==> config.mk <==
export PLATFORM = ihp-sg13g2
export DESIGN_NAME = fetch_stage
export DESIGN_NICKNAME = d
export VERILOG_FILES = /design/src/rtl/fetch_stage.sv
export SDC_FILE = /design/constraint.sdc
export NUM_CORES = 1
export LEC_CHECK = 0
export BUFFER_PORTS_ARGS = -buffer_cell sg13g2_buf_2
export CAP_MARGIN = 25
export CORE_ASPECT_RATIO = 0.6
export CORE_MARGIN = 20
export CORE_UTILIZATION = 43
export CTS_CLUSTER_DIAMETER = 80
export CTS_CLUSTER_SIZE = 4
export DETAILED_ROUTE_END_ITERATION = 6
export SYNTH_ARGS = -nofsm -noshare
export SYNTH_HDL_FRONTEND = slang
export SYNTH_SLANG_ARGS = --single-unit
==> constraint.sdc <==
create_clock -name clk -period 2.8 [get_ports clk]
set_input_delay 0.56 -clock clk [delete_from_list [all_inputs] [get_ports clk]]
set_output_delay 0.56 -clock clk [all_outputs]
set_load 0.01 [all_outputs]
==> src/rtl/fetch_stage.sv <==
// fetch_stage: instruction fetch with a 2-deep output buffer (output reg + skid).
// Issues imem reads, handles redirects (squashing in-flight reads) and stalls.
// Ports:
//   clk, reset (async, active-high)
//   imem_read/imem_address -> instruction memory request
//   imem_resp/imem_rdata   <- one-cycle read completion
//   br_taken/br_target     <- redirect pulse from a later stage
//   stall                  <- downstream cannot accept this cycle
//   if_valid/if_ir/if_pc   -> fetched instruction, pc = fetch address + 2
//   opcode, bit11, bit5, bit4 -> decode fields of if_ir
//   stall_count            -> only with IF_STALL_CNT_EN: saturating count of
//                             cycles with if_valid && stall
module fetch_stage #(
  parameter logic [15:0] RESET_PC = 16'h0000
) (
  input  logic        clk,
  input  logic        reset,
  output logic        imem_read,
  output logic [15:0] imem_address,
  input  logic        imem_resp,
  input  logic [15:0] imem_rdata,
  input  logic        br_taken,
  input  logic [15:0] br_target,
  input  logic        stall,
  output logic        if_valid,
  output logic [15:0] if_ir,
  output logic [15:0] if_pc,
  output logic [3:0]  opcode,
  output logic        bit11,
  output logic        bit5,
  output logic        bit4
`ifdef IF_STALL_CNT_EN
  ,
  output logic [15:0] stall_count
`endif
);

  typedef enum logic [1:0] {
    FETCH  = 2'd0,
    FULL   = 2'd1,
    SQUASH = 2'd2
  } state_e;

  state_e      state_q, state_d;
  logic [15:0] pc_q, pc_d;
  logic [15:0] tgt_q, tgt_d;
  logic        if_valid_q, if_valid_d;
  logic [15:0] if_ir_q, if_ir_d;
  logic [15:0] if_pc_q, if_pc_d;
  logic        skid_valid_q, skid_valid_d;
  logic [15:0] skid_ir_q, skid_ir_d;
  logic [15:0] skid_pc_q, skid_pc_d;

  logic [15:0] pc_inc;
  logic        consume;

  assign pc_inc  = pc_q + 16'd2;
  assign consume = if_valid_q && !stall;

  // Reset forces the request low combinationally so an in-flight
  // read is abandoned in the same cycle reset rises.
  assign imem_read    = !reset && (state_q != FULL);
  assign imem_address = pc_q;

  assign if_valid = if_valid_q;
  assign if_ir    = if_ir_q;
  assign if_pc    = if_pc_q;
  assign opcode   = if_ir_q[15:12];
  assign bit11    = if_ir_q[11];
  assign bit5     = if_ir_q[5];
  assign bit4     = if_ir_q[4];

  always_comb begin
    state_d      = state_q;
    pc_d         = pc_q;
    tgt_d        = tgt_q;
    if_valid_d   = if_valid_q;
    if_ir_d      = if_ir_q;
    if_pc_d      = if_pc_q;
    skid_valid_d = skid_valid_q;
    skid_ir_d    = skid_ir_q;
    skid_pc_d    = skid_pc_q;
    if (br_taken) begin
      if_valid_d   = 1'b0;
      skid_valid_d = 1'b0;
      // A read still in flight must finish before the new
      // address can be presented; park the target meanwhile.
      if (state_q != FULL && !imem_resp) begin
        state_d = SQUASH;
        tgt_d   = br_target;
      end else begin
        state_d = FETCH;
        pc_d    = br_target;
      end
    end else begin
      unique case (state_q)
        FETCH: begin
          if (consume) if_valid_d = 1'b0;
          if (imem_resp) begin
            pc_d = pc_inc;
            if (!if_valid_q || !stall) begin
              if_valid_d = 1'b1;
              if_ir_d    = imem_rdata;
              if_pc_d    = pc_inc;
            end else begin
              skid_valid_d = 1'b1;
              skid_ir_d    = imem_rdata;
              skid_pc_d    = pc_inc;
              state_d      = FULL;
            end
          end
        end
        FULL: begin
          if (!stall) begin
            if_valid_d   = skid_valid_q;
            if_ir_d      = skid_ir_q;
            if_pc_d      = skid_pc_q;
            skid_valid_d = 1'b0;
            state_d      = FETCH;
          end
        end
        SQUASH: begin
          if (consume) if_valid_d = 1'b0;
          if (imem_resp) begin
            pc_d    = tgt_q;
            state_d = FETCH;
          end
        end
        default: state_d = FETCH;
      endcase
    end
  end

  always_ff @(posedge clk or posedge reset) begin
    if (reset) begin
      state_q      <= FETCH;
      pc_q         <= RESET_PC;
      tgt_q        <= RESET_PC;
      if_valid_q   <= 1'b0;
      if_ir_q      <= 16'h0000;
      if_pc_q      <= 16'h0000;
      skid_valid_q <= 1'b0;
      skid_ir_q    <= 16'h0000;
      skid_pc_q    <= 16'h0000;
    end else begin
      state_q      <= state_d;
      pc_q         <= pc_d;
      tgt_q        <= tgt_d;
      if_valid_q   <= if_valid_d;
      if_ir_q      <= if_ir_d;
      if_pc_q      <= if_pc_d;
      skid_valid_q <= skid_valid_d;
      skid_ir_q    <= skid_ir_d;
      skid_pc_q    <= skid_pc_d;
    end
  end

`ifdef IF_STALL_CNT_EN
  logic [15:0] stall_cnt_q, stall_cnt_d;

  always_comb begin
    stall_cnt_d = stall_cnt_q;
    if (if_valid_q && stall && stall_cnt_q != 16'hFFFF)
      stall_cnt_d = stall_cnt_q + 16'd1;
  end

  always_ff @(posedge clk or posedge reset) begin
    if (reset) stall_cnt_q <= 16'h0000;
    else       stall_cnt_q <= stall_cnt_d;
  end

  assign stall_count = stall_cnt_q;
`endif

endmodule

==> results of run 1 <==
-- worst max path at each step --
stage | endpoint | cells past startpoint
floorplan | if_ir[0] | 1
global placement | imem_address[3] | 9
detailed placement | imem_address[3] | 9
CTS | imem_read | 4
global route | imem_read | 4
finish | imem_read | 4
-- power breakdown --
group / internal (mW) / total, mW / switching [mW]
clock: 0.868 / 1.31 / 0.441
combinational: 0.310 / 0.612 / 0.302
sequential: 2.33 / 2.47 / 0.138
-- layout make-up --
class | instances | area, um^2
clock buffer | 17 | 749.3
clock inverter | 12 | 65.32
fill | 1166 | 9970
inverter | 16 | 87.09
multi-input combinational | 318 | 3823
sequential | 100 | 4899
timing repair buffer | 153 | 1295
-- cells by family (layout without fill, tap and decap cells) --
family                    after synthesis  in the layout  synth area share [%]
AOI/OAI and AO/OA                      72             72                 7.680
DFF                                   100            100                 52.01
xor gates and xnor gates               14             14                 2.157
muxes                                  81             81                 15.60
buffers and inverters                  73            198                 7.416
and+or+nand+nor                       151            151                 15.14
-- critical path, delay by kind of cell, from the launching register on --
kind	cells	cell delay [ns]
flip-flops	1	0.25
AND/OR/NAND/NOR	2	0.26
buffers and inverters	2	0.33
-- per-stage QoR --
step,hold slack [ns],setup slack [ns],utilization [%],instance area [um^2],std cells
final,0.2779,1.106,52.27,10920,616
after global routing,0.2948,0.9823,52.27,10920,616
after CTS,0.2844,1.077,52.27,10920,616
after detailed placement,0.2765,0.8872,48.37,10100,587
after global placement,0.2704,0.9474,48.37,10100,587
after floorplan,0.2625,0.3104,-,9420,491
-- synth_stat cells, types with 2 or more instances --
cell type / count / area share (%)
xnor2_1: 9 / 1.4
nand3b_1: 3 / 0.40
nand2b_1: 11 / 1.1
and3_1: 5 / 0.67
o21ai_1: 40 / 3.9
nand2_1: 38 / 2.9
buf_4: 8 / 1.2
xor2_1: 5 / 0.77
a21oi_1: 9 / 0.87
nand3_1: 20 / 1.9
nor3_1: 5 / 0.48
mux2_1: 81 / 16
a21o_1: 4 / 0.54
or4_1: 9 / 1.4
inv_1: 16 / 0.92
dfrbpq_1: 100 / 52
buf_2: 23 / 2.2
and2_1: 7 / 0.67
nor2_1: 18 / 1.4
nand4_1: 17 / 2.0
buf_1: 20 / 1.5
a22oi_1: 13 / 1.5
buf_8: 6 / 1.5
nor4_2: 2 / 0.46
or2_1: 2 / 0.19
a221oi_1: 6 / 0.92
nor2b_1: 8 / 0.77
and4_1: 3 / 0.46
-- flip-flops by register name (all words and copies together), names as in the netlist --
register      count
if_ir            16
skid_valid_q      1
if_pc            16
skid_pc_q        16
skid_ir_q        16
tgt_q            16
state_q           2
imem_address     16
if_valid          1
-- routing by layer --
metal | track usage (%) | part of all wire (%)
Metal5 | 0 | 0.077
Metal4 | 0 | 1.6
Metal3 | 12.85 | 48
Metal2 | 16.91 | 50
-- cells in the final DEF, fill, tap and decap left out, types with 2 or more instances in the layout --
master and n:
or4_1 9, nor3_1 5, nand3b_1 3, inv_1 28, xor2_1 5, or2_1 2, a21o_1 4, buf_16 16
xnor2_1 9, dfrbpq_1 100, a21oi_1 9, a22oi_1 13, and2_1 7, a221oi_1 6, and3_1 5, nor2_1 18
nand2b_1 11, buf_2 102, o21ai_1 40, nand4_1 17, nand2_1 38, and4_1 3, mux2_1 81, nand3_1 20
nor4_2 2, buf_1 51, nor2b_1 8
==> implementation parameters, run 1 <==
Parameter                              Value

Critical path
  Worst stage delay on the critical path    0.25 ns
  Cells on worst reg2reg path    6
  Setup crit start    state_q[0]
  Capture instance of the worst register-to-register path    imem_address[3]
  Required time of the critical path    2.24 ns
  Crit-path max FO    8
  Crit path capture type    output pin
  Start of the worst register-to-register path    state_q[1]
  Worst setup SP type    register
  Cells along the critical path    nor2b_1 > buf_1 > nor2_1 > buf_2
  Max stage delay cell, worst path    dfrbpq_1
  Worst endpoint data arrival time    1.13 ns
  Path type of the worst setup path    reg -> out
  Register-to-register setup slack    1.23 ns

Die
  Core region area    0.02089 mm^2
  Area of the die    0.03574 mm^2
  Ports placed on the boundary    94
  Y dimension of the die    154.7 um
  Number of well taps    0
  Die Span X    231.1 um
  Starting utilization of the core area    45.10%
  Row cnt    29

Synth
  Post-Synthesis Net Count    528
  Post-synthesis instance total    491
  Register area share after synthesis    52.01%
  Synth unique cells    31
  Cell area after technology mapping    0.009420 mm^2
  Most used flip-flop cell after synthesis    dfrbpq_1
  Warnings from Yosys    1
  Syn Area/Cell    19.19 um^2
  Flip-flop and latch count after synthesis    100

Timing
  Final number of max-transition violations    0
  Minimum clock period    1.694 ns
  Achievable Freq    0.5903 GHz
  Setup repair after global routing missed its margin    no
  Fin Clk Skew    0.007088 ns
  Number of endpoints with negative hold slack in the final report    0
  Period utilisation layout    60.50%
  Max-fanout violation count    1
  Slew @ Worst Pin    0.4950 ns
  # setup viols final    0
  Max_slew headroom    80.26%
  Setup TNS    0 ns

Finish
  Share of post-route cells with drive strength above 1    19.97%
  Signed area change from the synthesized netlist to the final layout    15.91%
  Final-stage net count    643
  Total inserted antenna cells    0

Min path
  Min-Delay Path Class    reg -> reg
  Worst Hold Endpoint    if_pc[4]
  Cell depth of the worst min-delay path    2
  Launch point of the worst hold path    if_pc[4]

Global routing
  Initial antenna violation count    0
  Sum of overflow across all layers after global routing    0
  Combined global-route utilization of all metal layers    7.328%
  Vias in the first global route    4314
  Wire length of the first global-routing pass    30490 um
  Maximum number of pins on one net before global-route repair    17

Detailed routing
  Routed wire length per instance    31.50 um
  Antenna-violating nets left    0
  Metal2 WL    9715 um
  DRT Wirelength    19400 um
  DR iter-0 viols    229
  Vias per cell    6.487
  Detailed Routing Iterations Pass 1    4
  Count of unresolved DRC violations after routing    0
  Wire length on Metal4    304 um
  Routed via count    3996
  Metal3 Routed Length    9369 um

Clock tree
  Sink Count    100
  CTS hold repair buffers    0
  Buffer count from post-CTS setup fixing    0
  CTS tree    done
  Quantity of gates resized following cts    0
  Number of clock buffers inserted by TritonCTS    17
  Clock transition at the registers of the reported paths    0.03 ns
  # H-tree levels    4
  Clock latency on the worst-skew pair    0.30 ns
  Cell at the root of the clock tree    buf_8
  Number of buffers between clock root and the deepest sink    2

Placed design
  Placed wire-length estimate after detailed placement    15230 um
  Routability cong.    0.5336
  Buffers added on ports    93

Power
  P_leak    693.1 nW
  Final total power    4.392 mW
  Power density over the cells    402.3 mW/mm^2
  Peak supply drop    4150 uV

Outcome
  Violated checks    max-fanout violations
  Status    finished, violations left

Job
  Max-cap violations    0
No activity file was read; power rests on OpenSTA's default activity.
==> inputs of run 2 (changes only) <==
ABC_AREA = 1   (was default)
PLACE_DENSITY = 0.68   (was default)
clock period = 1.4 ns   (was 2.8 ns; I/O delays follow)
==> implementation parameters, run 2 <==
Parameter                              Value

Outcome
  Status    finished, violations left
  Violated checks    max-fanout violations, negative setup slack

Synth
  Warnings from Yosys    1 (unchanged)
  Simple-gate share of the synthesized area    12.72% (-2.4 points)
  Post-Synthesis Net Count    585 (+11%)
  Area fraction in compound gates after synthesis    18.41% (+11 points)
  Syn Area/Cell    15.86 um^2 (-17%)
  Combinational family with the most area after synthesis    compound AO/OA/AOI/OAI gates
  Most used flip-flop cell after synthesis    dfrbpq_1
  Cell area after technology mapping    0.008689 mm^2 (-7.8%)
  Post-synthesis instance total    548 (+12%)
  Mux share of post-synthesis cell area    2.715% (-13 points)
  Register area share after synthesis    56.38% (+4.4 points)
  Flip-flop and latch count after synthesis    100 (unchanged)
  Share of Yosys cell area claimed by the top area cell type    56.38% (+4.4 points)
  Most common cell in the netlist    dfrbpq_1
  Leading cell types by total area after synthesis    dfrbpq_1, o21ai_1, a21oi_1, nand2_1, inv_1
  Most used standard cells in the synthesized netlist    dfrbpq_1, inv_1, o21ai_1
  Synth unique cells    23 (-26%)
  Xor/xnor cell area share of the yosys netlist    1.337% (-0.82 points)
  Area leader, netlist    dfrbpq_1

Global routing
  Initial antenna violation count    0 (unchanged)
  Combined global-route utilization of all metal layers    7.626% (+0.30 points)
  Sum of overflow across all layers after global routing    0 (unchanged)
  Top Usage Layer GRT    Metal2
  GRT Metal2 Usage    16.92% (about the same)
  Metal3 track demand over resource    13.92% (+1.1 points)
  Maximum number of pins on one net before global-route repair    17 (unchanged)
  Routing usage on Metal4    0% (unchanged)
  Wire length of the first global-routing pass    29310 um (-3.9%)
  Vias in the first global route    4440 (+2.9%)

Critical path
  Worst setup SP type    register
  Path type of the worst setup path    reg -> reg
  Crit path capture type    register
  Worst endpoint data arrival time    1.67 ns (+0.54 ns)
  Required time of the critical path    1.57 ns (-0.67 ns)
  Crit-path max FO    3 (-5)

Finish
  Final-stage net count    744 (+16%)
  Signed area change from the synthesized netlist to the final layout    23.83%
  Share of post-route cells with drive strength above 1    20.08% (+0.12 points)
  Total inserted antenna cells    0 (unchanged)
  Final non-filler cell total    717 (+16%)
  Total non-filler cell area in the finished layout    0.01076 mm^2 (-1.5%)
  Leading cell type in the layout, fill and taps excluded    buf_2
  Fraction of the core area covered by cells at the end of the flow    55.44% (+3.2 points)
  Commonest cells after routing, fill and taps aside    buf_2, dfrbpq_1, inv_1, o21ai_1, buf_1

Timing
  Max_slew headroom    87.18% (+6.9 points)
  Final number of max-transition violations    0 (unchanged)
  Max-fanout violation count    1 (unchanged)
  Setup repair after global routing missed its margin    yes
  Number of endpoints with negative hold slack in the final report    0 (unchanged)
  Slew @ Worst Pin    0.3213 ns (-0.1736 ns)
  Period utilisation layout    107.6%
  Slack of the critical path    -0.1059 ns (-1.212 ns)
  Achievable Freq    0.6640 GHz
  Fin Clk Skew    0.002745 ns (-0.004343 ns)
  Hold Worst Slack    0.1758 ns (-0.1021 ns)
  Minimum clock period    1.506 ns
  # setup viols final    12 (+12)

Power
  Peak supply drop    16990 uV (+310%)
  Power density over the cells    852.2 mW/mm^2 (+110%)
  Final total power    9.169 mW (+110%)
  P_leak    609.8 nW (-12%)

Job
  Max-cap violations    0 (unchanged)

Die
  Number of well taps    0 (unchanged)
  Ports placed on the boundary    94 (unchanged)
  Row cnt    28 (-3.4%)
  Core region area    0.01941 mm^2 (-7.1%)
  Die Span X    223.5 um (-3.3%)
  Y dimension of the die    150.1 um (-2.9%)
  Area of the die    0.03355 mm^2 (-6.1%)
  Starting utilization of the core area    44.77% (-0.32 points)

Clock tree
  Clock latency on the worst-skew pair    0.30 ns (about the same)
  Number of buffers between clock root and the deepest sink    2 (unchanged)
  Cell at the root of the clock tree    buf_8
  Number of clock buffers inserted by TritonCTS    17 (unchanged)
  Sink Count    100 (unchanged)
  Clock transition at the registers of the reported paths    0.03 ns (about the same)
  # H-tree levels    4 (unchanged)
  CTS tree    done
  CTS hold repair buffers    0 (unchanged)

Placed design
  Routability cong.    0.5375 (+0.73%)
  Placed wire-length estimate after detailed placement    15040 um (-1.3%)
  Placed Area    0.009836 mm^2 (-2.7%)
  Buffers added on ports    93 (unchanged)
  Post-placement cell count    679 (+16%)

Detailed routing
  Count of unresolved DRC violations after routing    0 (unchanged)
  Routed wire length per instance    26.43 um (-16%)
  Vias per cell    5.837 (-10%)
  DRT Wirelength    18950 um (-2.3%)
  DR iter-0 viols    164 (-28%)
  Antenna-violating nets left    0 (unchanged)
  Routed via count    4185 (+4.7%)
  Detailed Routing Iterations Pass 1    4 (unchanged)

Min path
  Min-Delay Path Class    in -> reg
## run 2: cell count changes in the layout (fill, tap and decap cells not counted), moves of 22 or more
cell / before / now
inv_1: 28 / 83
mux2_1: 81 / 13
o21ai_1: 40 / 74
nor2_1: 18 / 47
buf_1: 51 / 73
nand2_1: 38 / 67
a21oi_1: 9 / 65
## run 2: area by class of cell
| class | instances | area [um^2] |
|---|---|---|
| Clock buffer | 17 | 749.3 |
| Fill cell | 1077 | 8647 |
| Timing Repair Buffer | 181 | 1540 |
| Multi-Input combinational cell | 332 | 3083 |
| Sequential cell | 100 | 4906 |
| Clock inverter | 12 | 65.32 |
| Inverter | 75 | 415.5 |
## run 2: kinds of logic after synthesis
group	Yosys count
xor gates and xnor gates	8
buffers and inverters	116
DFF	100
muxes	13
AOI/OAI and AO/OA	169
and+or+nand+nor	142
## run 2: worst paths after layout
kind | endpoint | depth (start not counted) | startpoint | slack, ns
max | skid_pc_q[14] | 10 | imem_address[2] | -0.11
min | skid_ir_q[0] | 3 | imem_rdata[0] | 0.18
min in group asynchronous | imem_address[8] | 3 | reset | 0.37
max reg2reg | skid_pc_q[14] | 10 | imem_address[2] | -0.11
min reg2reg | if_ir[1] | 2 | if_ir[1] | 0.29
max in group asynchronous | if_ir[4] | 4 | reset | 0.70
## run 2: repair_timing
| item | CTS | global route |
|---|---|---|
| pin swaps | 0 | 7 |
| setup endpoints to repair | 6 | 17 |
| setup buffers | 3 | 7 |
| resized for setup | 6 | 8 |
## run 2: per-stage QoR
stage / setup TNS [ns] / setup slack [ns]
final: -0.7153 / -0.1059
after global routing: -2.164 / -0.2213
after CTS: -0.02412 / -0.02412
after detailed placement: -0.04800 / -0.04800
after global placement: 0 / 0.08460
after floorplan: -1.155 / -0.1694
## run 2: power by group
group	switching [mW]	internal, mW
sequential	0.289	4.84
combinational	0.802	0.620
clock	0.878	1.74
## run 2: critical path: stages, from the launching register on
cell,delay [ns]
dfrbpq_2,0.20
nand2_2,0.07
nor3_2,0.13
nand4_1,0.17
nor3_2,0.13
nand3_1,0.14
nor3_2,0.15
xor2_1,0.17
buf_2,0.12
nand2_1,0.06
o21ai_1,0.04
## run 2: routing by layer
metal / vias up / wire (um)
Metal1: 2191 / -
Metal2: 1941 / 9177
Metal5: - / 8
Metal4: 2 / 219
Metal3: 51 / 9546
==> inputs of run 3 (changes only) <==
RECOVER_POWER = 100   (was default)
==> implementation parameters, run 3 (synthesis results as in run 2) <==
Parameter                              Value

Die
  Die Span X    223.5 um (unchanged)
  Number of well taps    0 (unchanged)
  Y dimension of the die    150.1 um (unchanged)
  Ports placed on the boundary    94 (unchanged)
  Row cnt    28 (unchanged)
  Starting utilization of the core area    44.77% (unchanged)
  Area of the die    0.03355 mm^2 (unchanged)
  Core region area    0.01941 mm^2 (unchanged)

Critical path
  Kind of cell adding the most delay to the critical path    simple AND/OR/NAND/NOR gates
  Cells on worst reg2reg path    10 (unchanged)
  CP bufs+invs    1 (unchanged)
  Register-to-register setup slack    -0.09 ns (+0.02 ns)
  Capture instance of the worst register-to-register path    skid_pc_q[14]
  Path type of the worst setup path    reg -> reg
  Crit path capture type    register
  Worst setup SP type    register
  Cells along the critical path    nand2_2 > nor3_2 > nand4_1 > nor3_2 > nand3_1 > nor3_2 > xor2_1 > buf_2 > nand2_1 > o21ai_1
  Worst endpoint data arrival time    1.65 ns (-0.02 ns)
  Worst stage delay on the critical path    0.20 ns (about the same)
  Most Frequent Cell on Critical Path    nor3_2
  Start of the worst register-to-register path    imem_address[2]
  Max stage delay cell, worst path    dfrbpq_2
  Crit-path max FO    3 (unchanged)
  Required time of the critical path    1.56 ns (about the same)

Placed design
  Placed wire-length estimate after detailed placement    15040 um (unchanged)
  Routability cong.    0.5375 (unchanged)
  Buffers added on ports    93 (unchanged)
  Post-placement cell count    679 (unchanged)
  Placed Area    0.009836 mm^2 (unchanged)

Timing
  Slack of the critical path    -0.08938 ns (+0.01656 ns)
  Hold Worst Slack    0.1754 ns (-0.0004300 ns)
  Max-fanout violation count    1 (unchanged)
  Achievable Freq    0.6714 GHz (+1.1%)
  Minimum clock period    1.489 ns (-0.01656 ns)
  Number of endpoints with negative hold slack in the final report    0 (unchanged)
  # setup viols final    12 (unchanged)
  Setup repair after global routing missed its margin    yes
  Period utilisation layout    106.4% (-1.2 points)
  Fin Clk Skew    0.002853 ns (+0.0001083 ns)
  Final number of max-transition violations    0 (unchanged)
  Slew @ Worst Pin    0.3433 ns (+0.02201 ns)
  Setup TNS    -0.5755 ns (+0.1398 ns)
  Max_slew headroom    86.31% (-0.88 points)

Global routing
  Sum of overflow across all layers after global routing    0 (unchanged)
  Maximum number of pins on one net before global-route repair    17 (unchanged)
  Wire length of the first global-routing pass    29310 um (unchanged)
  Vias in the first global route    4440 (unchanged)
  Initial antenna violation count    0 (unchanged)
  Combined global-route utilization of all metal layers    7.626% (unchanged)

Finish
  Final-stage net count    744 (unchanged)
  Commonest cells after routing, fill and taps aside    buf_1, dfrbpq_1, inv_1, o21ai_1, nand2_1
  Total non-filler cell area in the finished layout    0.01064 mm^2 (-1.1%)
  Signed area change from the synthesized netlist to the final layout    22.43%
  Leading cell type in the layout, fill and taps excluded    buf_1
  Total inserted antenna cells    0 (unchanged)
  Share of post-route cells with drive strength above 1    11.16% (-8.9 points)
  Final non-filler cell total    717 (unchanged)
  Fraction of the core area covered by cells at the end of the flow    54.81% (-0.63 points)

Clock tree
  Sink Count    100 (unchanged)
  # H-tree levels    4 (unchanged)
  Number of buffers between clock root and the deepest sink    2 (unchanged)
  Number of clock buffers inserted by TritonCTS    17 (unchanged)
  CTS tree    done
  Clock latency on the worst-skew pair    0.30 ns (about the same)
  Cell at the root of the clock tree    buf_8
  Clock transition at the registers of the reported paths    0.03 ns (about the same)

Min path
  Min-Delay Path Class    in -> reg
  Launch point of the worst hold path    imem_rdata[0]
  Cell depth of the worst min-delay path    3 (unchanged)
  Worst Hold Endpoint    skid_ir_q[0]

Detailed routing
  Detailed Routing Iterations Pass 1    4 (unchanged)
  Vias per cell    5.883 (+0.79%)
  Routed via count    4218 (+0.79%)
  Metal2 WL    9076 um (-1.1%)
  DR iter-0 viols    168 (+2.4%)
  Antenna-violating nets left    0 (unchanged)
  Count of unresolved DRC violations after routing    0 (unchanged)
  Wire length on Metal4    272 um (+24%)
  Metal3 Routed Length    9470 um (-0.80%)
  Routed wire length per instance    26.30 um (-0.50%)
  DRT Wirelength    18860 um (-0.50%)

Job
  Max-cap violations    0 (unchanged)

Power
  Power density over the cells    853.2 mW/mm^2 (+0.12%)
  P_leak    609.4 nW (about the same)
  Peak supply drop    16740 uV (-1.5%)

Outcome
  Status    finished, violations left
  Violated checks    max-fanout violations, negative setup slack
run 3: power breakdown:
part	switching [mW]	internal [mW]	total, mW
Clock	0.883	1.74	2.62
Sequential	0.281	4.84	5.12
Combinational	0.797	0.536	1.33
run 3: metrics by stage:
step	setup slack, ns	power [mW]
after global routing	-0.2213	9.459
after CTS	-0.02412	9.215
after detailed placement	-0.04800	6.570
final	-0.08938	9.076
after floorplan	-0.1694	5.883
after global placement	0.08460	6.512
run 3: area by class of cell:
class	count	area, um^2
fill	1101	8769
timing repair buffer	181	1422
clock inverter	12	65.32
sequential	100	4904
inverter	75	413.7
multi-input combinational	332	3083
clock buffer	17	749.3
run 3: worst max-delay path by stage:
stage                                   to       startpoint  slack [ns]  cells past startpoint
after floorplan           imem_address[14]  imem_address[1]       -0.17                     10
after global placement           if_pc[14]  imem_address[2]        0.08                      9
after detailed placement  imem_address[14]  imem_address[2]       -0.05                      9
after CTS                 imem_address[14]  imem_address[2]       -0.02                      9
after global routing         skid_pc_q[14]  imem_address[2]       -0.22                     10
final                        skid_pc_q[14]  imem_address[2]       -0.09                     10
run 3: worst reg2reg max path, stage by stage, from the launching register on:
cell      delay (ns)
dfrbpq_2        0.20
nand2_2         0.07
nor3_2          0.13
nand4_1         0.16
nor3_2          0.13
nand3_1         0.14
nor3_2          0.15
xor2_1          0.17
buf_2           0.12
nand2_1         0.06
o21ai_1         0.04
run 3: layer usage:
metal	global-route usage (%)	part of all wire, %
Metal5	0	0.19
Metal4	0	1.4
Metal3	13.92	50
Metal2	16.92	48
run 3: what timing repair did:
action	in CTS	in global routing
hold endpoints to repair	0	0
pin swaps	0	7
resized for setup	6	8
hold buffers	0	0
setup buffers	3	7
setup endpoints to repair	6	17
